Note: the PDK is modified. The flow below ran on IHP SG13G2 with a modified .lib file, in which the cells' delays, pin capacitances and power were randomly rescaled. The results are therefore not those of the original IHP SG13G2. The other PDK files (.lef, .gds, wire RC) are unchanged.

### src/rtl/wrr_pkg.sv
// Shared sizes, reset weight and update-FSM state type for the WRR priority table.
package wrr_pkg;
    localparam int unsigned NUM_REQ = 32;
    localparam int unsigned ID_W    = 5;
    localparam int unsigned PRIO_W  = 4;
    localparam logic [PRIO_W-1:0] PRIO_RST = 4'd1;

    typedef enum logic [1:0] {
        IDLE,
        ACK,
        HOLD
    } upd_state_e;
endpackage

### src/rtl/wrr_prio_table_if.sv
// Update handshake, grant feedback and credit status bundle between arbiter and table.
interface wrr_prio_table_if;
    logic                        prio_upt;
    logic [wrr_pkg::ID_W-1:0]    prio_id;
    logic [wrr_pkg::PRIO_W-1:0]  prio;
    logic                        ack;
    logic                        gnt_vld;
    logic [wrr_pkg::ID_W-1:0]    gnt_id;
    logic [wrr_pkg::NUM_REQ-1:0] credit_avail;
    logic                        round_done;
    logic                        gnt_err;

    modport master (
        output prio_upt, prio_id, prio, gnt_vld, gnt_id,
        input  ack, credit_avail, round_done, gnt_err
    );

    modport slave (
        input  prio_upt, prio_id, prio, gnt_vld, gnt_id,
        output ack, credit_avail, round_done, gnt_err
    );
endinterface

### src/rtl/wrr_credit_cnt.sv
// One requester's credit counter: load beats reload beats a saturating decrement.
module wrr_credit_cnt
    import wrr_pkg::*;
(
    input  logic              clk,
    input  logic              rst,
    input  logic              load,
    input  logic [PRIO_W-1:0] load_val,
    input  logic              reload,
    input  logic [PRIO_W-1:0] reload_val,
    input  logic              dec,
    output logic [PRIO_W-1:0] credit,
    output logic              zero
);
    always_ff @(posedge clk) begin
        if (rst) begin
            credit <= PRIO_RST;
        end else if (load) begin
            credit <= load_val;
        end else if (reload) begin
            credit <= reload_val;
        end else if (dec && (credit != '0)) begin
            credit <= credit - PRIO_W'(1);
        end
    end

    assign zero = (credit == '0);
endmodule

### src/rtl/wrr_prio_table.sv
// Weighted round-robin weight/credit table with a 3-state update handshake and round reload.
module wrr_prio_table
    import wrr_pkg::*;
(
    input  logic             clk,
    input  logic             rst,
    wrr_prio_table_if.slave  bus
);
    upd_state_e        state;
    upd_state_e        state_nxt;
    logic              ack_c;
    logic              upd_wr;
    logic [PRIO_W-1:0] prio_tbl [NUM_REQ];
    logic [PRIO_W-1:0] credit   [NUM_REQ];
    logic [NUM_REQ-1:0] zero;
    logic              tbl_any;
    logic              reload;
    logic              round_done_q;
    logic              gnt_err_q;

    always_ff @(posedge clk) begin
        if (rst) state <= IDLE;
        else     state <= state_nxt;
    end

    always_comb begin
        state_nxt = state;
        unique case (state)
            IDLE:    if (bus.prio_upt) state_nxt = ACK;
            ACK:     state_nxt = HOLD;
            HOLD:    if (!bus.prio_upt) state_nxt = IDLE;
            default: state_nxt = IDLE;
        endcase
    end

    always_comb begin
        ack_c  = (state == ACK);
        upd_wr = (state == IDLE) && bus.prio_upt;
    end

    always_ff @(posedge clk) begin
        if (rst) begin
            for (int unsigned i = 0; i < NUM_REQ; i++) prio_tbl[i] <= PRIO_RST;
        end else if (upd_wr) begin
            prio_tbl[bus.prio_id] <= bus.prio;
        end
    end

    always_comb begin
        tbl_any = 1'b0;
        for (int unsigned i = 0; i < NUM_REQ; i++) tbl_any |= (prio_tbl[i] != '0);
    end

    assign reload = (zero == '1) && tbl_any;

    // Grants are masked during reload; an update to the same index still overrides inside the counter.
    for (genvar g = 0; g < NUM_REQ; g++) begin : g_cnt
        wrr_credit_cnt u_cnt (
            .clk        (clk),
            .rst        (rst),
            .load       (upd_wr && (bus.prio_id == ID_W'(g))),
            .load_val   (bus.prio),
            .reload     (reload),
            .reload_val (prio_tbl[g]),
            .dec        (bus.gnt_vld && (bus.gnt_id == ID_W'(g)) && !reload),
            .credit     (credit[g]),
            .zero       (zero[g])
        );
    end

    always_ff @(posedge clk) begin
        if (rst) begin
            round_done_q <= 1'b0;
            gnt_err_q    <= 1'b0;
        end else begin
            round_done_q <= reload;
            if (bus.gnt_vld && (credit[bus.gnt_id] == '0)) gnt_err_q <= 1'b1;
        end
    end

    assign bus.ack          = ack_c;
    assign bus.credit_avail = ~zero;
    assign bus.round_done   = round_done_q;
    assign bus.gnt_err      = gnt_err_q;
endmodule

### src/flat_wrapper.sv
// flat-port wrapper written by rule: the top's interface ports become plain ports
module wrr_prio_table_flat import wrr_pkg::*;
  (clk, rst, bus_prio_upt, bus_prio_id, bus_prio, bus_gnt_vld, bus_gnt_id, bus_ack, bus_credit_avail, bus_round_done, bus_gnt_err);
  wrr_prio_table_if bus_i ();
  input  logic clk;
  input  logic rst;
  input wire logic [$bits(bus_i.prio_upt)-1:0] bus_prio_upt;
  input wire logic [$bits(bus_i.prio_id)-1:0] bus_prio_id;
  input wire logic [$bits(bus_i.prio)-1:0] bus_prio;
  input wire logic [$bits(bus_i.gnt_vld)-1:0] bus_gnt_vld;
  input wire logic [$bits(bus_i.gnt_id)-1:0] bus_gnt_id;
  output wire logic [$bits(bus_i.ack)-1:0] bus_ack;
  output wire logic [$bits(bus_i.credit_avail)-1:0] bus_credit_avail;
  output wire logic [$bits(bus_i.round_done)-1:0] bus_round_done;
  output wire logic [$bits(bus_i.gnt_err)-1:0] bus_gnt_err;
  assign bus_i.prio_upt = bus_prio_upt;
  assign bus_i.prio_id = bus_prio_id;
  assign bus_i.prio = bus_prio;
  assign bus_i.gnt_vld = bus_gnt_vld;
  assign bus_i.gnt_id = bus_gnt_id;
  assign bus_ack = bus_i.ack;
  assign bus_credit_avail = bus_i.credit_avail;
  assign bus_round_done = bus_i.round_done;
  assign bus_gnt_err = bus_i.gnt_err;
  wrr_prio_table u_core (.clk(clk), .rst(rst), .bus(bus_i));
endmodule
### config.mk
export PLATFORM = ihp-sg13g2
export DESIGN_NAME = wrr_prio_table_flat
export DESIGN_NICKNAME = d
export VERILOG_FILES = /design/src/rtl/wrr_pkg.sv /design/src/rtl/wrr_prio_table_if.sv /design/src/rtl/wrr_credit_cnt.sv /design/src/rtl/wrr_prio_table.sv /design/src/flat_wrapper.sv
export SDC_FILE = /design/constraint.sdc
export NUM_CORES = 1
export LEC_CHECK = 0
export BUFFER_PORTS_ARGS = -buffer_cell sg13g2_buf_2
export CAP_MARGIN = 10
export CORE_UTILIZATION = 50
export DETAILED_ROUTE_END_ITERATION = 8
export LIB_FILES = /design/modified/sg13g2_stdcell_typ_1p20V_25C.lib
export PLACE_DENSITY = 0.68
export SYNTH_ARGS = -nofsm -noshare
export SYNTH_HDL_FRONTEND = slang
export SYNTH_SLANG_ARGS = --single-unit
export TNS_END_PERCENT = 100
### constraint.sdc
create_clock -name clk -period 2.15 [get_ports clk]
set_input_delay 0.1075 -clock clk [delete_from_list [all_inputs] [get_ports clk]]
set_output_delay 0.1075 -clock clk [all_outputs]
set_load 0.01 [all_outputs]
### ihp-sg13g2_excerpts/config.mk
# Excerpt of ihp-sg13g2/config.mk
# A value set with ?= is a default, which the design's own settings replace.
export DONT_USE_CELLS += \
sg13g2_lgcp_1 \
sg13g2_sighold \
sg13g2_slgcp_1 \
sg13g2_dfrbp_2
export IO_PLACER_V ?= Metal2
export IO_PLACER_H ?= Metal3
export MIN_ROUTING_LAYER    ?= Metal2
export MAX_ROUTING_LAYER    ?= Metal5
### ihp-sg13g2_excerpts/tech.lef
# Excerpt of ihp-sg13g2/lef/sg13g2_tech.lef
LAYER Metal2
  TYPE ROUTING ;
  DIRECTION VERTICAL ;
  PITCH 0.48 ;
  WIDTH 0.20 ;
END Metal2
LAYER Metal3
  TYPE ROUTING ;
  DIRECTION HORIZONTAL ;
  PITCH 0.42 ;
  WIDTH 0.20 ;
END Metal3
LAYER Metal4
  TYPE ROUTING ;
  DIRECTION VERTICAL ;
  PITCH 0.48 ;
  WIDTH 0.20 ;
END Metal4
LAYER Metal5
  TYPE ROUTING ;
  DIRECTION HORIZONTAL ;
  PITCH 0.42 ;
  WIDTH 0.20 ;
END Metal5
# Excerpt of ihp-sg13g2/lef/sg13g2_stdcell.lef
SITE CoreSite
  CLASS CORE ;
  SIZE 0.48 BY 3.78 ;
END CoreSite
### ihp-sg13g2_excerpts/setRC.tcl
# Excerpt of ihp-sg13g2/setRC.tcl
# Resistance in kohm and capacitance in pF, per um of wire. Final timing uses extracted values instead.
set_layer_rc -layer Metal2 -resistance 2.53519E-03 -capacitance 1.69121E-04
set_layer_rc -layer Metal3 -resistance 1.54329E-03 -capacitance 1.82832E-04
set_layer_rc -layer Metal4 -resistance 6.31424E-04 -capacitance 1.66454E-04
set_layer_rc -layer Metal5 -resistance 6.84051E-04 -capacitance 8.57431E-05
set_wire_rc -signal -resistance 2.07259E-03 -capacitance 1.73072E-04
set_wire_rc -clock -resistance 2.48603E-03 -capacitance 1.44812E-04
### ihp-sg13g2_excerpts/modified/cells.lib
/* modified .lib: these are not the original PDK's values */
/* An excerpt, not the whole library; the values are the modified ones that the flow read. It holds,
   for a selection of cell families, the type with the most instances after synthesis of run 1. It
   also covers part of the worst setup path after layout of run 1. Some of that path's arcs have
   their delay table, with only the index points near the path's slews and loads. Of an arc's
   conditions, only those that set its delay on the path are kept. Further tables are examples, with
   their first few index points only. Other cells, attributes and tables are omitted. */
/* /design/modified/sg13g2_stdcell_typ_1p20V_25C.lib (modified) */
library (sg13g2_stdcell_typ_1p20V_25C) {
  delay_model : table_lookup;
  capacitive_load_unit (1,pf);
  leakage_power_unit : "1pW";
  time_unit : "1ns";
  voltage_unit : "1V";
  input_threshold_pct_fall : 50;
  input_threshold_pct_rise : 50;
  nom_voltage : 1.2;
  output_threshold_pct_fall : 50;
  output_threshold_pct_rise : 50;
  slew_lower_threshold_pct_fall : 20;
  slew_lower_threshold_pct_rise : 20;
  slew_upper_threshold_pct_fall : 80;
  slew_upper_threshold_pct_rise : 80;
  power_lut_template (POWER_7x7ds1) {
    variable_1 : input_transition_time;
    variable_2 : total_output_net_capacitance;
  }
  lu_table_template (TIMING_DELAY_7x7ds1) {
    variable_1 : input_net_transition;
    variable_2 : total_output_net_capacitance;
  }
  power_lut_template (passive_POWER_7x1ds1) {
    variable_1 : input_transition_time;
  }
  cell (sg13g2_a21o_1) {
    area : 12.7008;
    pin (X) {
      direction : "output";
      function : "((A1*A2)+B1)";
      timing () {
        related_pin : "A2";
        timing_sense : positive_unate;
        timing_type : combinational;
        when : "!B1";
        cell_rise (TIMING_DELAY_7x7ds1) {
          index_1 ("0.0186, 0.0966");
          index_2 ("0.001, 0.0234, 0.039");
          values ( \
            "0.074528, 0.136645, 0.175281", \
            "0.103762, 0.166251, 0.204885" \
          );
        }
      }
    }
    pin (A1) {
      direction : "input";
      capacitance : 0.00236429;
    }
    pin (A2) {
      direction : "input";
      capacitance : 0.00244239;
    }
    pin (B1) {
      direction : "input";
      capacitance : 0.00228952;
    }
  }
  cell (sg13g2_a21oi_1) {
    area : 9.072;
    cell_leakage_power : 108.753;
    pin (Y) {
      direction : "output";
      function : "!((A1*A2)+B1)";
      internal_power () {
        related_pin : "B1";
        rise_power (POWER_7x7ds1) {
          index_1 ("0.0186, 0.0966, 0.174");
          index_2 ("0.001, 0.0234");
          values ( \
            "0.00231502, 0.00277691", \
            "0.00225366, 0.00252001", \
            "0.00241263, 0.00244099" \
          );
        }
      }
    }
    pin (A1) {
      direction : "input";
      capacitance : 0.00262211;
    }
    pin (A2) {
      direction : "input";
      capacitance : 0.00265306;
    }
    pin (B1) {
      direction : "input";
      capacitance : 0.00250411;
    }
  }
  cell (sg13g2_and2_1) {
    area : 9.072;
    cell_leakage_power : 244.946;
    pin (X) {
      direction : "output";
      function : "(A*B)";
      timing () {
        related_pin : "A";
        timing_sense : positive_unate;
        timing_type : combinational;
        cell_rise (TIMING_DELAY_7x7ds1) {
          index_1 ("0.0966, 0.174, 0.3294");
          index_2 ("0.001, 0.0234, 0.039");
          values ( \
            "0.11326, 0.193482, 0.243653", \
            "0.137553, 0.218724, 0.269155", \
            "0.171886, 0.256412, 0.306561" \
          );
        }
      }
    }
    pin (A) {
      direction : "input";
      capacitance : 0.00203405;
    }
    pin (B) {
      direction : "input";
      capacitance : 0.0020289;
    }
  }
  cell (sg13g2_buf_1) {
    area : 7.2576;
    cell_leakage_power : 103.698;
    pin (X) {
      direction : "output";
      function : "A";
    }
    pin (A) {
      direction : "input";
      capacitance : 0.00224076;
    }
  }
  cell (sg13g2_buf_2) {
    area : 9.072;
    pin (X) {
      direction : "output";
      function : "A";
      timing () {
        related_pin : "A";
        timing_sense : positive_unate;
        timing_type : combinational;
        cell_rise (TIMING_DELAY_7x7ds1) {
          index_1 ("0.0186, 0.0966");
          index_2 ("0.0468, 0.078, 0.1296");
          values ( \
            "0.103486, 0.139373, 0.198373", \
            "0.135073, 0.170921, 0.22988" \
          );
        }
      }
    }
    pin (A) {
      direction : "input";
      capacitance : 0.00259307;
    }
  }
  cell (sg13g2_dfrbpq_1) {
    area : 48.9888;
    cell_leakage_power : 474.78;
    pin (Q) {
      direction : "output";
      function : "IQ";
      timing () {
        related_pin : "CLK";
        timing_sense : non_unate;
        timing_type : rising_edge;
        cell_fall (TIMING_DELAY_7x7ds1) {
          index_1 ("0.0186, 0.0966, 0.174");
          index_2 ("0.0234, 0.039");
          values ( \
            "0.23003, 0.268104", \
            "0.271538, 0.309763", \
            "0.299318, 0.337501" \
          );
        }
      }
    }
    pin (CLK) {
      direction : "input";
      capacitance : 0.00210496;
      internal_power () {
        rise_power (passive_POWER_7x1ds1) {
          index_1 ("0.0186, 0.0966");
          values ( \
            "0.0138085, 0.0133256" \
          );
        }
      }
    }
    pin (D) {
      direction : "input";
      capacitance : 0.00107891;
    }
    pin (RESET_B) {
      direction : "input";
      capacitance : 0.00386586;
    }
    ff (IQ,IQN) {
      clear : "RESET_B'";
      clocked_on : "CLK";
      next_state : "D";
    }
  }
  cell (sg13g2_inv_1) {
    area : 5.4432;
    cell_leakage_power : 100.175;
    pin (Y) {
      direction : "output";
      function : "!(A)";
    }
    pin (A) {
      direction : "input";
      capacitance : 0.00252336;
    }
  }
  cell (sg13g2_inv_2) {
    area : 7.2576;
    pin (Y) {
      direction : "output";
      function : "!(A)";
      timing () {
        related_pin : "A";
        timing_sense : negative_unate;
        timing_type : combinational;
        cell_fall (TIMING_DELAY_7x7ds1) {
          index_1 ("0.0966, 0.174, 0.3294");
          index_2 ("0.001, 0.0468");
          values ( \
            "0.0338759, 0.116077", \
            "0.0425326, 0.149678", \
            "0.0533935, 0.199857" \
          );
        }
      }
    }
    pin (A) {
      direction : "input";
      capacitance : 0.00499389;
    }
  }
  cell (sg13g2_mux4_1) {
    area : 38.1024;
    cell_leakage_power : 818.356;
    pin (X) {
      direction : "output";
      function : "(A0*(!S0*!S1))+(A1*(S0*!S1))+(A2*(!S0*S1))+(A3*(S0*S1))";
      timing () {
        related_pin : "A0";
        timing_sense : positive_unate;
        timing_type : combinational;
        cell_rise (TIMING_DELAY_7x7ds1) {
          index_1 ("0.0186, 0.0966");
          index_2 ("0.001, 0.0234");
          values ( \
            "0.131993, 0.208488", \
            "0.163628, 0.240252" \
          );
        }
      }
    }
    pin (A0) {
      direction : "input";
      capacitance : 0.00189203;
    }
    pin (A1) {
      direction : "input";
      capacitance : 0.00187662;
    }
    pin (A2) {
      direction : "input";
      capacitance : 0.00189111;
    }
    pin (A3) {
      direction : "input";
      capacitance : 0.00193311;
    }
    pin (S0) {
      direction : "input";
      capacitance : 0.00560917;
    }
    pin (S1) {
      direction : "input";
      capacitance : 0.00341227;
    }
  }
  cell (sg13g2_nand2_1) {
    area : 7.2576;
    cell_leakage_power : 96.6823;
    pin (Y) {
      direction : "output";
      function : "!(A*B)";
    }
    pin (A) {
      direction : "input";
      capacitance : 0.0023376;
    }
    pin (B) {
      direction : "input";
      capacitance : 0.00241228;
    }
  }
  cell (sg13g2_nand4_1) {
    area : 10.8864;
    pin (Y) {
      direction : "output";
      function : "!(A*B*C*D)";
      timing () {
        related_pin : "B";
        timing_sense : negative_unate;
        timing_type : combinational;
        cell_fall (TIMING_DELAY_7x7ds1) {
          index_1 ("0.0966, 0.174, 0.3294");
          index_2 ("0.001, 0.0234, 0.039");
          values ( \
            "0.0951624, 0.2756, 0.396076", \
            "0.113225, 0.305363, 0.426724", \
            "0.139325, 0.359491, 0.485918" \
          );
        }
      }
    }
    pin (A) {
      direction : "input";
      capacitance : 0.00232553;
    }
    pin (B) {
      direction : "input";
      capacitance : 0.00243838;
    }
    pin (C) {
      direction : "input";
      capacitance : 0.00245355;
    }
    pin (D) {
      direction : "input";
      capacitance : 0.00242947;
    }
  }
  cell (sg13g2_nor2_1) {
    area : 7.2576;
    cell_leakage_power : 86.2404;
    pin (Y) {
      direction : "output";
      function : "!(A+B)";
    }
    pin (A) {
      direction : "input";
      capacitance : 0.00261498;
    }
    pin (B) {
      direction : "input";
      capacitance : 0.00251039;
    }
  }
  cell (sg13g2_nor4_2) {
    area : 21.7728;
    pin (Y) {
      direction : "output";
      function : "!(A+B+C+D)";
      timing () {
        related_pin : "A";
        timing_sense : negative_unate;
        timing_type : combinational;
        cell_rise (TIMING_DELAY_7x7ds1) {
          index_1 ("0.0186, 0.0966");
          index_2 ("0.001, 0.0468");
          values ( \
            "0.127885, 0.444031", \
            "0.157159, 0.473938" \
          );
        }
      }
    }
    pin (A) {
      direction : "input";
      capacitance : 0.00495264;
    }
    pin (B) {
      direction : "input";
      capacitance : 0.00491676;
    }
    pin (C) {
      direction : "input";
      capacitance : 0.00487797;
    }
    pin (D) {
      direction : "input";
      capacitance : 0.00475921;
    }
  }
  cell (sg13g2_o21ai_1) {
    area : 9.072;
    cell_leakage_power : 151.968;
    pin (Y) {
      direction : "output";
      function : "!((A1+A2)*B1)";
      timing () {
        related_pin : "A2";
        timing_sense : negative_unate;
        timing_type : combinational;
        cell_rise (TIMING_DELAY_7x7ds1) {
          index_1 ("0.0186, 0.0966");
          index_2 ("0.001, 0.0234");
          values ( \
            "0.0602383, 0.222855", \
            "0.0905343, 0.259552" \
          );
        }
      }
      internal_power () {
        related_pin : "B1";
        rise_power (POWER_7x7ds1) {
          index_1 ("0.0186, 0.0966, 0.174");
          index_2 ("0.001, 0.0234, 0.039");
          values ( \
            "0.00179519, 0.00233957, 0.00233149", \
            "0.00163261, 0.00208938, 0.00213069", \
            "0.00178979, 0.00193604, 0.00208058" \
          );
        }
      }
    }
    pin (A1) {
      direction : "input";
      capacitance : 0.00232637;
    }
    pin (A2) {
      direction : "input";
      capacitance : 0.00230501;
    }
    pin (B1) {
      direction : "input";
      capacitance : 0.00221464;
    }
  }
  cell (sg13g2_or3_1) {
    area : 12.7008;
    cell_leakage_power : 206.05;
    pin (X) {
      direction : "output";
      function : "(A+B+C)";
      timing () {
        related_pin : "A";
        timing_sense : positive_unate;
        timing_type : combinational;
        cell_rise (TIMING_DELAY_7x7ds1) {
          index_1 ("0.0186, 0.0966");
          index_2 ("0.001, 0.0234, 0.039");
          values ( \
            "0.0555185, 0.113689, 0.15128", \
            "0.0906801, 0.14919, 0.186746" \
          );
        }
      }
    }
    pin (A) {
      direction : "input";
      capacitance : 0.00246452;
    }
    pin (B) {
      direction : "input";
      capacitance : 0.00240125;
    }
    pin (C) {
      direction : "input";
      capacitance : 0.00228293;
    }
  }
  cell (sg13g2_tiehi) {
    area : 7.2576;
    cell_leakage_power : 63.292;
    pin (L_HI) {
      direction : "output";
      function : "1";
    }
  }
  cell (sg13g2_xor2_1) {
    area : 14.5152;
    cell_leakage_power : 208.843;
    pin (X) {
      direction : "output";
      function : "(A^B)";
      timing () {
        related_pin : "A";
        timing_sense : non_unate;
        timing_type : combinational;
        cell_rise (TIMING_DELAY_7x7ds1) {
          index_1 ("0.0186, 0.0966, 0.174");
          index_2 ("0.001, 0.0234");
          values ( \
            "0.0387593, 0.12584", \
            "0.0576441, 0.147686", \
            "0.069201, 0.166076" \
          );
        }
      }
    }
    pin (A) {
      direction : "input";
      capacitance : 0.00390678;
    }
    pin (B) {
      direction : "input";
      capacitance : 0.00349221;
    }
  }
}
# results with the modified .lib
* Use of the excerpt's cells after synthesis of run 1
Cells by type:
- nand2_1 | number 267, area 1937.8 µm²
- o21ai_1 | number 262, area 2376.9 µm²
- dfrbpq_1 | number 260, area 12737.1 µm²
- a21oi_1 | number 260, area 2358.7 µm²
- buf_1 | number 209, area 1516.8 µm²
- nor2_1 | number 96, area 696.7 µm²
- inv_1 | number 78, area 424.6 µm²
- or3_1 | number 30, area 381.0 µm²
- a21o_1 | number 25, area 317.5 µm²
- buf_2 | number 19, area 172.4 µm²
- nand4_1 | number 17, area 185.1 µm²
- nor4_2 | number 14, area 304.8 µm²
- and2_1 | number 13, area 117.9 µm²
- xor2_1 | number 12, area 174.2 µm²
- mux4_1 | number 4, area 152.4 µm²
- inv_2 | number 3, area 21.8 µm²
- tiehi | number 1, area 7.3 µm²
- types not in the excerpt (19) | number 431, area 4778.3 µm²
- total | number 2001, area 28661.2 µm²

* Worst setup path after layout of run 1, arc by arc
With extracted wires. A load is pins plus wire; the timer also models wire resistance, so a delay can differ from the table's value at that load.
Start of the path: path type register -> register, launch clock arrival 0.2414 ns
Arc by arc:
- dfrbpq_1 | timing arc CLK -> Q, edge in and out rise -> fall, input wire delay 0.0000 ns, input transition 0.0189 ns, output load 0.0246 pF, arc delay 0.2329 ns
- nor3_2 | timing arc C -> Y, edge in and out fall -> rise, input wire delay 0.0003 ns, input transition 0.0893 ns, output load 0.0126 pF, arc delay 0.1394 ns
- nor2b_2 | timing arc B_N -> Y, edge in and out rise -> rise, input wire delay 0.0001 ns, input transition 0.1364 ns, output load 0.0245 pF, arc delay 0.2288 ns
- inv_2 | timing arc A -> Y, edge in and out rise -> fall, input wire delay 0.0007 ns, input transition 0.1384 ns, output load 0.0102 pF, arc delay 0.0578 ns
- nor4_2 | timing arc A -> Y, edge in and out fall -> rise, input wire delay 0.0001 ns, input transition 0.0396 ns, output load 0.0051 pF, arc delay 0.1643 ns
- nand4_1 | timing arc B -> Y, edge in and out rise -> fall, input wire delay 0.0000 ns, input transition 0.1329 ns, output load 0.0070 pF, arc delay 0.1538 ns
- nor3_2 | timing arc C -> Y, edge in and out fall -> rise, input wire delay 0.0001 ns, input transition 0.1178 ns, output load 0.0123 pF, arc delay 0.1463 ns
- and2_1 | timing arc A -> X, edge in and out rise -> rise, input wire delay 0.0001 ns, input transition 0.1388 ns, output load 0.0122 pF, arc delay 0.1667 ns
- buf_2 | timing arc A -> X, edge in and out rise -> rise, input wire delay 0.0001 ns, input transition 0.0722 ns, output load 0.0604 pF, arc delay 0.1398 ns
- buf_8 | timing arc A -> X, edge in and out rise -> rise, input wire delay 0.0017 ns, input transition 0.1059 ns, output load 0.0427 pF, arc delay 0.0925 ns
- buf_1 | timing arc A -> X, edge in and out rise -> rise, input wire delay 0.0012 ns, input transition 0.0303 ns, output load 0.0211 pF, arc delay 0.0930 ns
- a21o_1 | timing arc A2 -> X, edge in and out rise -> rise, input wire delay 0.0002 ns, input transition 0.0764 ns, output load 0.0038 pF, arc delay 0.1040 ns
- o21ai_1 | timing arc A2 -> Y, edge in and out rise -> fall, input wire delay 0.0000 ns, input transition 0.0283 ns, output load 0.0035 pF, arc delay 0.0545 ns
- o21ai_1 | timing arc A2 -> Y, edge in and out fall -> rise, input wire delay 0.0000 ns, input transition 0.0540 ns, output load 0.0036 pF, arc delay 0.0932 ns
At the end point: arrival 2.1131 ns, data required time 2.2436 ns, slack 0.1304 ns

# results with the modified .lib
==> impl_metrics.yaml, run 1 <==
global_route:
  grt_max_degree: 9
  first_global_vias: 14400
  grt.busiest_layer: "Metal2"
  grt_pass1_wl_um: 101000
  use_metal3_pct: 17.0
  overflow: 0
  grt_usage_pct: 11.2
  grt.metal2_usage_pct: 28.8
  antenna_found_initial: 0
  use_metal4_pct: 0.458
logic_synthesis:
  netlist_area_mm2: 0.0287
  synth_comb_area_leader: "simple AND/OR/NAND/NOR gates"
  syn_area_per_cell_um2: 14.3
  muxShareOfSynthArea_pct: 0.722
  ys_types: 36
  ys.flop_type: "dfrbpq_1"
  netlist.area_leader.share_pct: 44.4
  ys_seq_area_share_pct: 44.4
  synth_area_leader_cell: "dfrbpq_1"
  yosys-top-cells-area: "dfrbpq_1 (44%), o21ai_1 (8.3%), a21oi_1 (8.2%), nand2_1 (6.8%), buf_1 (5.3%)"
  synth_compound_area_share_pct: 20.2
  synthSimpleGateAreaFrac_pct: 24.3
  ys_seq_elements: 260
  synthXorXnorAreaFrac_pct: 0.760
  netlist_instances: 2001
  ys_warn_count: 1
sta:
  setup_viol: 0
  holdWs_ns: 0.0782
  slew_violations: 0
  worst_pin_slew_ns: 0.524
  maxSlewHeadroom_pct: 79.1
  drv_fanout: 0
  hold_violations: 0
  max_freq_mhz: 495
  fin_crit_ns: 2.02
  clock_skew_ns: 0.00478
  period_share_pct: 93.9
  rsz0062_at_grt: "false"
  tns_ns: 0
layout:
  layout_common_cells: "nand2_1 (266), o21ai_1 (262), a21oi_1 (260), dfrbpq_1 (260), tiehi (260)"
  fill_cells: 3078
  fin_util_pct: 58.5
  stdcell_area_mm2: 0.0328
  regArea_mm2: 0.0127
  final_common_cell: "nand2_1"
  syn_to_final_growth_pct: 14.3
  stdcell_count: 2340
  n_antenna_cell: 0
  nets: 2352
  drive_above_1_share_pct: 7.31
  multi_input_area_mm2: 0.0133
placed_design:
  hpwl_um: 52100
  dpl_cell_area_mm2: 0.0306
  port_buffers: 52
  place.gp.congestion: 0.532
  dp.cells: 2287
worst_setup_path:
  cp_num_buf_inv: 4
  worstPathArrival_ns: 2.11
  worstPathMaxFanout: 8
  critical_path_depth: 13
  end_kind: "register"
  required_ns: 2.24
  r2r_end: "u_core.g_cnt[23].u_cnt.credit[0]"
  start_kind: "register"
  regToRegSetupSlack_ns: 0.13
  crit_slowest_cell: "dfrbpq_1"
  crit_family: "simple AND/OR/NAND/NOR gates"
  crit_chain: "nor3_2 > nor2b_2 > inv_2 > nor4_2 > nand4_1 > nor3_2 > and2_1 > buf_2 > buf_8 > buf_1 > a21o_1 > o21ai_1 > o21ai_1"
  r2r_cells: 13
  crit_path_max_incr_delay_ns: 0.23
  path_class: "reg2reg"
  rr_startpoint: "u_core.g_cnt[30].u_cnt.credit[0]"
drt:
  vias: 15100
  initialDrtViolationCount: 1035
  wirelength_um: 66600
  dr.pass1.iters: 5
  ant_nets: 0
  drc: 0
  viasPerCell: 6.47
  wl_per_cell_um: 28.5
power_and_ir_drop:
  power_density_mw_per_mm2: 413
  p_leak_uw: 1.72
  ir_drop_mv: 21.0
clock_network:
  cts_max_path_buffers: 3
  clock_sinks: 260
  clock_latency_ns: 0.24
  cts_buffers: 42
  cts_tree: "done"
  htreeDepth: 3
  root_buffer: "buf_8"
  clkSlewWorstSetupHoldPaths_ns: 0.02
floorplan:
  die_w_um: 274
  start_util_pct: 51.2
  rows: 62
  ioPinCount: 53
  core_mm2: 0.0560
  nWellTaps: 0
  die_y_um: 274
  die-area_mm2: 0.0753
outcome:
  status: "completed"
worst_hold_path:
  hold_end: "u_core.prio_tbl[13][2]"
  min-delay-start: "bus_prio[2]"
  worstHoldPathType: "in2reg"
  worstHoldPathCells: 3
flow_run:
  maxCapViolCount: 0
cell type report:
type | count | area share [%]
inverters | 81 | 1.36
multi-input cells | 1399 | 40.6
flip-flops and latches | 260 | 38.9
repair buffers | 290 | 7.19
tie cells | 260 | 5.76
clock buffers | 50 | 6.26
through the flow:
stage	power (µW)	setup slack, ns
2_1_floorplan	8480	0.454
3_3_place_gp	8640	-0.0350
3_5_place_dp	8650	-0.0676
4_1_cts	13500	0.00148
5_1_grt	13800	0.00402
6_report	13500	0.130
tightest hold or removal path, cell delays in order:
cell	delay [ns]
buf_2	0.08
nand2_1	0.04
a21oi_1	0.04
power by group:
part           switching (µW)  total, µW  internal [µW]
clock network            1420       4910           3490
registers                34.0       8130           8090
logic                     327        492            165
worst max path at each step:
stage / start / endpoint
floorplan: u_core.g_cnt[30].u_cnt.credit[0] / u_core.g_cnt[27].u_cnt.credit[0]
global placement: u_core.prio_tbl[14][3] / u_core.g_cnt[1].u_cnt.credit[0]
detailed placement: u_core.prio_tbl[14][3] / u_core.g_cnt[2].u_cnt.credit[0]
CTS: u_core.g_cnt[2].u_cnt.credit[0] / u_core.g_cnt[6].u_cnt.credit[3]
global route: u_core.prio_tbl[12][1] / u_core.g_cnt[12].u_cnt.credit[0]
finish: u_core.g_cnt[30].u_cnt.credit[0] / u_core.g_cnt[23].u_cnt.credit[0]
state kept, by name, indices dropped and copies added, names as in the netlist:
name	flops
u_core.prio_tbl	128
u_core.bus.round_done	1
u_core.g_cnt.u_cnt.credit	128
u_core.state	2
u_core.bus.gnt_err	1
synthesized netlist by cell type, drive strengths merged, types with 25 or more instances:
cell / instances
a21oi: 260
o21ai: 262
nand3: 68
nand2: 267
nor2: 100
nor4: 67
nand2b: 40
nor3: 53
or3: 30
dfrbpq: 260
nor2b: 65
buf: 260
a221oi: 34
inv: 81
a21o: 25
repair_timing:
action	4_1_cts	5_1_grt
setup endpoints to repair	35	115
setup buffers	0	2
gates resized for setup	1	12
hold buffers	1	0
hold endpoints to repair	2	0
pin swaps	0	6
per-layer routing:
metal | wire length, µm | vias up
Metal1 | - | 7474
Metal2 | 34500 | 7061
Metal3 | 28000 | 602
Metal4 | 4030 | 6
Metal5 | 98 | -
kinds of logic after synthesis:
kind of cell	Yosys count
compound gates	604
xor+xnor	15
buf+inv	341
flops	260
mux	7
other cells	1
simple gates	773
No activity file was read; power rests on OpenSTA's default activity.
==> run 2, diff against run 1 <==
- ABC_AREA: not set -> 1
- CTS_CLUSTER_SIZE: not set -> 8
# results with the modified .lib
==> run 2 against run 1 <==
Effect of this change: via count is 2.3% lower; clock skew is 0.0052 ns higher; worst hold slack worse by 0.040 ns; worst setup slack better by 0.062 ns; critical path type unchanged.
==> impl_metrics.yaml, run 2 <==
power_and_ir_drop:
  finalPower_uw: 13500
  internal_power_uw: 11700
  pwr-share-seq_pct: 60.2
  p_sw_uw: 1760
  power_density_mw_per_mm2: 406
  p_leak_uw: 1.80
  p_sw_share_pct: 13.0
  clock_power_share_pct: 36.2
  ir_drop_mv: 13.7
  combPwrFrac_pct: 3.6
layout:
  layout_common_cells: "nand2_1 (374), dfrbpq_1 (260), tiehi (260)"
  stdcell_count: 2521
  syn_to_final_growth_pct: 12.9
  nets: 2533
  n_antenna_cell: 0
  stdcell_area_mm2: 0.0333
  fill_cells: 3236
  drive_above_1_share_pct: 10.5
  multi_input_area_mm2: 0.0136
  final_common_cell: "nand2_1"
  top_regs: "u_core.g_cnt.u_cnt.credit: 128 flops, u_core.prio_tbl: 128 flops, u_core.state: 2 flops"
  regArea_mm2: 0.0127
global_route:
  grt_usage_pct: 10.8
  overflow: 0
  grt.metal2_usage_pct: 26.2
  use_metal3_pct: 17.0
  grt_pass1_wl_um: 97900
  grt_max_degree: 9
  antenna_found_initial: 0
  first_global_vias: 14600
  use_metal4_pct: 0.736
  grt.busiest_layer: "Metal2"
logic_synthesis:
  ys_warn_count: 1
  netlist_instances: 2156
  netlist.area_leader.share_pct: 43.2
  synth_area_leader_cell: "dfrbpq_1"
  synthTopCellsByCount: "nand2_1 (374), dfrbpq_1 (260), a21oi_1 (241)"
  ys_seq_elements: 260
  netlist_area_mm2: 0.0295
  yosys-top-cells-area: "dfrbpq_1 (43%), nand2_1 (9.2%), a21oi_1 (7.4%), o21ai_1 (5.8%), nor2_1 (5.2%)"
  ys.flop_type: "dfrbpq_1"
  yosys.cell_count.top_type: "nand2_1"
  ys_seq_area_share_pct: 43.2
  ys_types: 33
  syn_area_per_cell_um2: 13.7
drt:
  initialDrtViolationCount: 945
  wirelength_um: 63100
  viasPerCell: 5.87
  drc: 0
  wl_per_cell_um: 25.0
  ant_nets: 0
  dr.pass1.iters: 5
  vias: 14800
sta:
  max_freq_mhz: 511
  fin_crit_ns: 1.96
  tns_ns: 0
  rsz0062_at_grt: "false"
  maxSlewHeadroom_pct: 81.9
  setup_viol: 0
  drv_fanout: 0
  clock_skew_ns: 0.00999
  hold_violations: 0
  worst_pin_slew_ns: 0.455
  period_share_pct: 91.1
  slew_violations: 0
clock_network:
  clkSlewWorstSetupHoldPaths_ns: 0.02
  root_buffer: "buf_8"
  cts_buffers: 42
  cts_tree: "done"
  clock_sinks: 260
  cts_resized: 0
  cts_max_path_buffers: 3
  htreeDepth: 3
  clock_latency_ns: 0.24
floorplan:
  ioPinCount: 53
  nWellTaps: 0
  die-area_mm2: 0.0772
  core_mm2: 0.0577
  start_util_pct: 51.1
  die_w_um: 278
  rows: 63
  die_y_um: 278
worst_setup_path:
  start_kind: "register"
  path_class: "reg2reg"
  worstPathMaxFanout: 7
  required_ns: 2.25
  end_kind: "register"
  worstPathArrival_ns: 2.06
placed_design:
  place.gp.congestion: 0.501
  dpl_cell_area_mm2: 0.0312
  port_buffers: 52
  hpwl_um: 49900
  dp.cells: 2468
worst_hold_path:
  worstHoldPathType: "in2reg"
flow_run:
  maxCapViolCount: 0
outcome:
  status: "completed"
## run 2: changes by cell type in the layout (fill, tap and decap cells not counted), moves of 33 or more
cell      before  now
a221oi_1      34    1
buf_1        204  140
inv_1         78  194
nand2_1      266  374
nand3_1       68  116
nor2_1        95  210
nor2_2         5   68
nor2b_1       64   28
nor3_1        51   17
nor4_1        43    0
o21ai_1      262  189
xnor2_1        3   49
## run 2: routing by layer
layer	wire length, µm	part of all wire [%]
Metal5	125	0.20
Metal4	3470	5.5
Metal3	27800	44
Metal2	31700	50
## run 2: path summary, 6_finish.rpt
check	startpoint	endpoint	slack [ns]	cells past startpoint
hold reg to reg	u_core.prio_tbl[10][2]	u_core.prio_tbl[10][2]	0.30	2
setup / recovery	u_core.g_cnt[9].u_cnt.credit[0]	u_core.g_cnt[16].u_cnt.credit[2]	0.19	14
hold / removal	bus_prio_upt	u_core.state[1]	0.04	3
setup reg to reg	u_core.g_cnt[9].u_cnt.credit[0]	u_core.g_cnt[16].u_cnt.credit[2]	0.19	14
## run 2: layout make-up
| type | count | share of cell area, % |
|---|---|---|
| Multi-Input combinational cell | 1519 | 41.0 |
| Sequential cell | 260 | 38.3 |
| Tie cell | 260 | 5.67 |
| Timing Repair Buffer | 200 | 4.78 |
| Inverter | 232 | 4.14 |
| Clock buffer | 50 | 6.16 |
## run 2: power groups by stage
stage,logic [µW],registers [µW],clock network (µW)
final,481,8130,4890
after global routing,544,8130,5120
after CTS,472,8130,4920
after detailed placement,469,8180,0
after global placement,463,8180,0
after floorplan,322,8170,0
## run 2: critical path: stages (launching register included)
cell and delay [ns]:
dfrbpq_1 0.22, nor2_2 0.11, nand3_1 0.21, nor2_1 0.10, nand2_1 0.12, nor2_2 0.09, nand2_2 0.06, nor2_2 0.09
buf_1 0.16, buf_1 0.14, buf_1 0.15, a21oi_2 0.11, inv_1 0.08, nand4_1 0.09, a21oi_1 0.08
## run 2: cell families (layout without fill, tap and decap cells)
group | after synthesis | after routing | synth area share, %
other | 1 | 260 | 0.0246
buffers and inverters | 376 | 482 | 10.5
XOR/XNOR | 69 | 69 | 3.40
AND/OR/NAND/NOR | 950 | 950 | 26.8
AO/OA/AOI/OAI | 500 | 500 | 16.1
flip-flops | 260 | 260 | 43.2
## run 2: through the flow
step           hold slack [ns]  setup WS [ns]  util [%]
4_1_cts                 0.0181         0.0145      57.6
3_5_place_dp             0.291         0.0199      54.1
5_1_grt                 0.0188         0.0125      57.7
6_report                0.0381          0.192      57.7
2_1_floorplan            0.215          0.724         -
3_3_place_gp             0.281         0.0273      54.1
## run 2: repair_timing
item / in CTS / in global routing
hold buffers: 0 / 0
setup endpoints to repair: 0 / 55
setup buffers: 0 / 3
==> run 3, diff against run 2 <==
- SYNTH_HIERARCHICAL: not set -> 1
# results with the modified .lib
==> run 3 against run 2 <==
Effect of this change: count of clock-buffer cells in the layout did not move; routed wire length rose by 17%; sequential power fell by 0.6%; utilization rose by 1.4 points; flip-flop and latch count did not move; cell count rose by 22%; final area rose by 15%; sequential share of layout area fell by 4.9 points; critical endpoint is now u_core/g_cnt[8].u_cnt/credit[0]; largest power group unchanged.
==> impl_metrics.yaml, run 3 <==
outcome:
  status: "completed"
sta:
  worst_pin_slew_ns: 0.406
  maxSlewHeadroom_pct: 83.8
  finalWorstSetupSlack_ns: 0.0655
  drv_fanout: 0
  max_freq_mhz: 480
  fin_crit_ns: 2.08
  slew_violations: 0
  setup_viol: 0
  period_share_pct: 97.0
  clock_skew_ns: 0.00964
  hold_violations: 0
global_route:
  first_global_vias: 17100
  antenna_found_initial: 0
  grt_usage_pct: 11.1
  grt_max_degree: 9
  grt_pass1_wl_um: 113000
  overflow: 0
floorplan:
  rows: 67
  nWellTaps: 0
  core_mm2: 0.0648
  die_y_um: 292
  die_w_um: 292
  die-area_mm2: 0.0850
  ioPinCount: 53
  start_util_pct: 50.8
flow_run:
  maxCapViolCount: 0
worst_setup_path:
  crit_start: "u_core/g_cnt[8].u_cnt/credit[0]"
  r2r_cells: 30
  worstPathMaxFanout: 5
  worstPathArrival_ns: 2.20
  endpoint: "u_core/g_cnt[8].u_cnt/credit[0]"
  path_class: "reg2reg"
  regToRegSetupSlack_ns: 0.07
  crit_slowest_cell: "dfrbpq_2"
  rr_startpoint: "u_core/g_cnt[8].u_cnt/credit[0]"
  start_kind: "register"
  r2r_end: "u_core/g_cnt[8].u_cnt/credit[0]"
  crit_path_max_incr_delay_ns: 0.22
  crit_top_cell: "buf_1"
  end_kind: "register"
  required_ns: 2.27
power_and_ir_drop:
  clock_power_share_pct: 36.3
  p_sw_uw: 1830
  p_sw_share_pct: 13.5
  internal_power_uw: 11700
  p_leak_uw: 1.97
  ir_drop_mv: 13.7
  power_density_mw_per_mm2: 354
  pwr-share-seq_pct: 59.7
  combPwrFrac_pct: 4.0
placed_design:
  dp.cells: 2985
  place.gp.congestion: 0.489
  dpl_cell_area_mm2: 0.0357
  port_buffers: 52
  hpwl_um: 57300
  post-place-ws_ns: -0.213
layout:
  stdcell_area_mm2: 0.0383
  syn_to_final_growth_pct: 16.3
  n_antenna_cell: 0
  stdcell_count: 3083
  fin_util_pct: 59.1
  final_common_cell: "nand2_1"
  layout_common_cells: "nand2_1 (499), inv_1 (388), tiehi (260)"
  drive_above_1_share_pct: 15.2
  top_regs: "u_core/g_cnt.u_cnt/credit: 128 flops, u_core/prio_tbl: 128 flops, u_core/state: 2 flops"
  nets: 3095
logic_synthesis:
  yosys.cell_count.top_type: "nand2_1"
  ys_seq_elements: 260
  netlist_instances: 2617
  yosys-top-cells-area: "dfrbpq_1 (39%), nand2_1 (11%), a21oi_1 (7.1%), o21ai_1 (7.1%), inv_1 (6.8%)"
  ys_seq_area_share_pct: 38.7
  ys.flop_type: "dfrbpq_1"
  netlist.area_leader.share_pct: 38.7
  synth_area_leader_cell: "dfrbpq_1"
  netlist_area_mm2: 0.0329
  ys_types: 31
  synthTopCellsByCount: "nand2_1 (500), inv_1 (412), dfrbpq_1 (260)"
  ys_warn_count: 36
  syn_area_per_cell_um2: 12.6
clock_network:
  clkSlewWorstSetupHoldPaths_ns: 0.02
  htreeDepth: 3
  cts_max_path_buffers: 3
  clock_latency_ns: 0.25
  clock_sinks: 260
  cts_buffers: 42
  cts_tree: "done"
  root_buffer: "buf_8"
drt:
  drc: 0
  routed.top_layer: "Metal5"
  wirelength_um: 73600
  wl_metal4_um: 4140
  viasPerCell: 5.77
  dr.pass1.iters: 5
  wl_metal2_um: 36900
  wl_per_cell_um: 23.9
  initialDrtViolationCount: 1129
  ant_nets: 0
  vias: 17800
  route.metal3.wl_um: 32400
worst_hold_path:
  worstHoldPathType: "in2reg"
run 3: cell count changes after synthesis, moves of 37 or more:
cell     previous run  this run
nor2_2             68       111
inv_1             194       412
nand3_1           116       164
nand2_2            31        68
o21ai_1           189       256
buf_1              65        22
xnor2_1            49        96
nand2_1           374       500
run 3: critical path: cells and delay by family, from the launching register on:
family                 cells  cell delay (ns)
and+or+nand+nor            4             0.34
DFF                        1             0.22
AOI/OAI and AO/OA          2             0.12
buffers and inverters     24             1.30
run 3: kinds of logic (layout without fill, tap and decap cells):
kind of cell / after synthesis / in the layout / synth area share, %
buffers and inverters: 497 / 736 / 9.38
and+or+nand+nor: 1182 / 1182 / 31.6
other: 33 / 260 / 0.728
AOI/OAI and AO/OA: 549 / 549 / 15.3
xor gates and xnor gates: 96 / 96 / 4.23
DFF: 260 / 260 / 38.7
run 3: routing by layer:
layer	global-route usage, %	vias to the layer above
Metal2	27.0	7983
Metal4	0.342	21
Metal1	-	9185
Metal5	0	-
Metal3	18.0	590
run 3: area by class of cell:
| class | count | area, µm² |
|---|---|---|
| fillers | 3702 | 26500 |
| tie cells | 260 | 1890 |
| repair buffers | 229 | 1970 |
| multi-input cells | 1827 | 16900 |
| clock buffers | 50 | 2050 |
| inverters | 457 | 2670 |
| flip-flops and latches | 260 | 12800 |
run 3: power groups by stage:
stage          clock [µW]  combinational [µW]  sequential (µW)
2_1_floorplan           0                 297             8120
3_3_place_gp            0                 516             8120
3_5_place_dp            0                 522             8120
4_1_cts              4940                 525             8070
5_1_grt              5130                 614             8080
6_report             4910                 544             8080
run 3: stage by stage:
| step | power, µW | hold WS (ns) | setup TNS [ns] |
|---|---|---|---|
| final | 13500 | 0.0561 | 0 |
| after global routing | 13800 | 0.0382 | -0.362 |
| after CTS | 13500 | 0.0262 | 0 |
| after detailed placement | 8650 | 0.300 | -16.39 |
| after global placement | 8640 | 0.294 | -19.93 |
| after floorplan | 8410 | 0.160 | 0 |
run 3: how the worst min path moves through the flow:
stage | startpoint | to | slack [ns] | cells past startpoint
final | bus_gnt_vld | u_core/bus.gnt_err | 0.06 | 3
after global routing | bus_prio_upt | u_core/state[1] | 0.04 | 3
after detailed placement | bus_gnt_vld | u_core/bus.gnt_err | 0.30 | 3
after floorplan | rst | u_core/g_cnt[0].u_cnt/credit[1] | 0.16 | 1
after global placement | bus_gnt_vld | u_core/bus.gnt_err | 0.29 | 3
after CTS | bus_gnt_vld | u_core/bus.gnt_err | 0.03 | 3
run 3: timing repair:
action	in CTS	in global routing
gates cloned	0	0
hold buffers	0	0
setup buffers	0	49
hold endpoints to repair	0	0
resized for setup	5	51
pin swaps	1	44
endpoints found under the setup margin	128	122
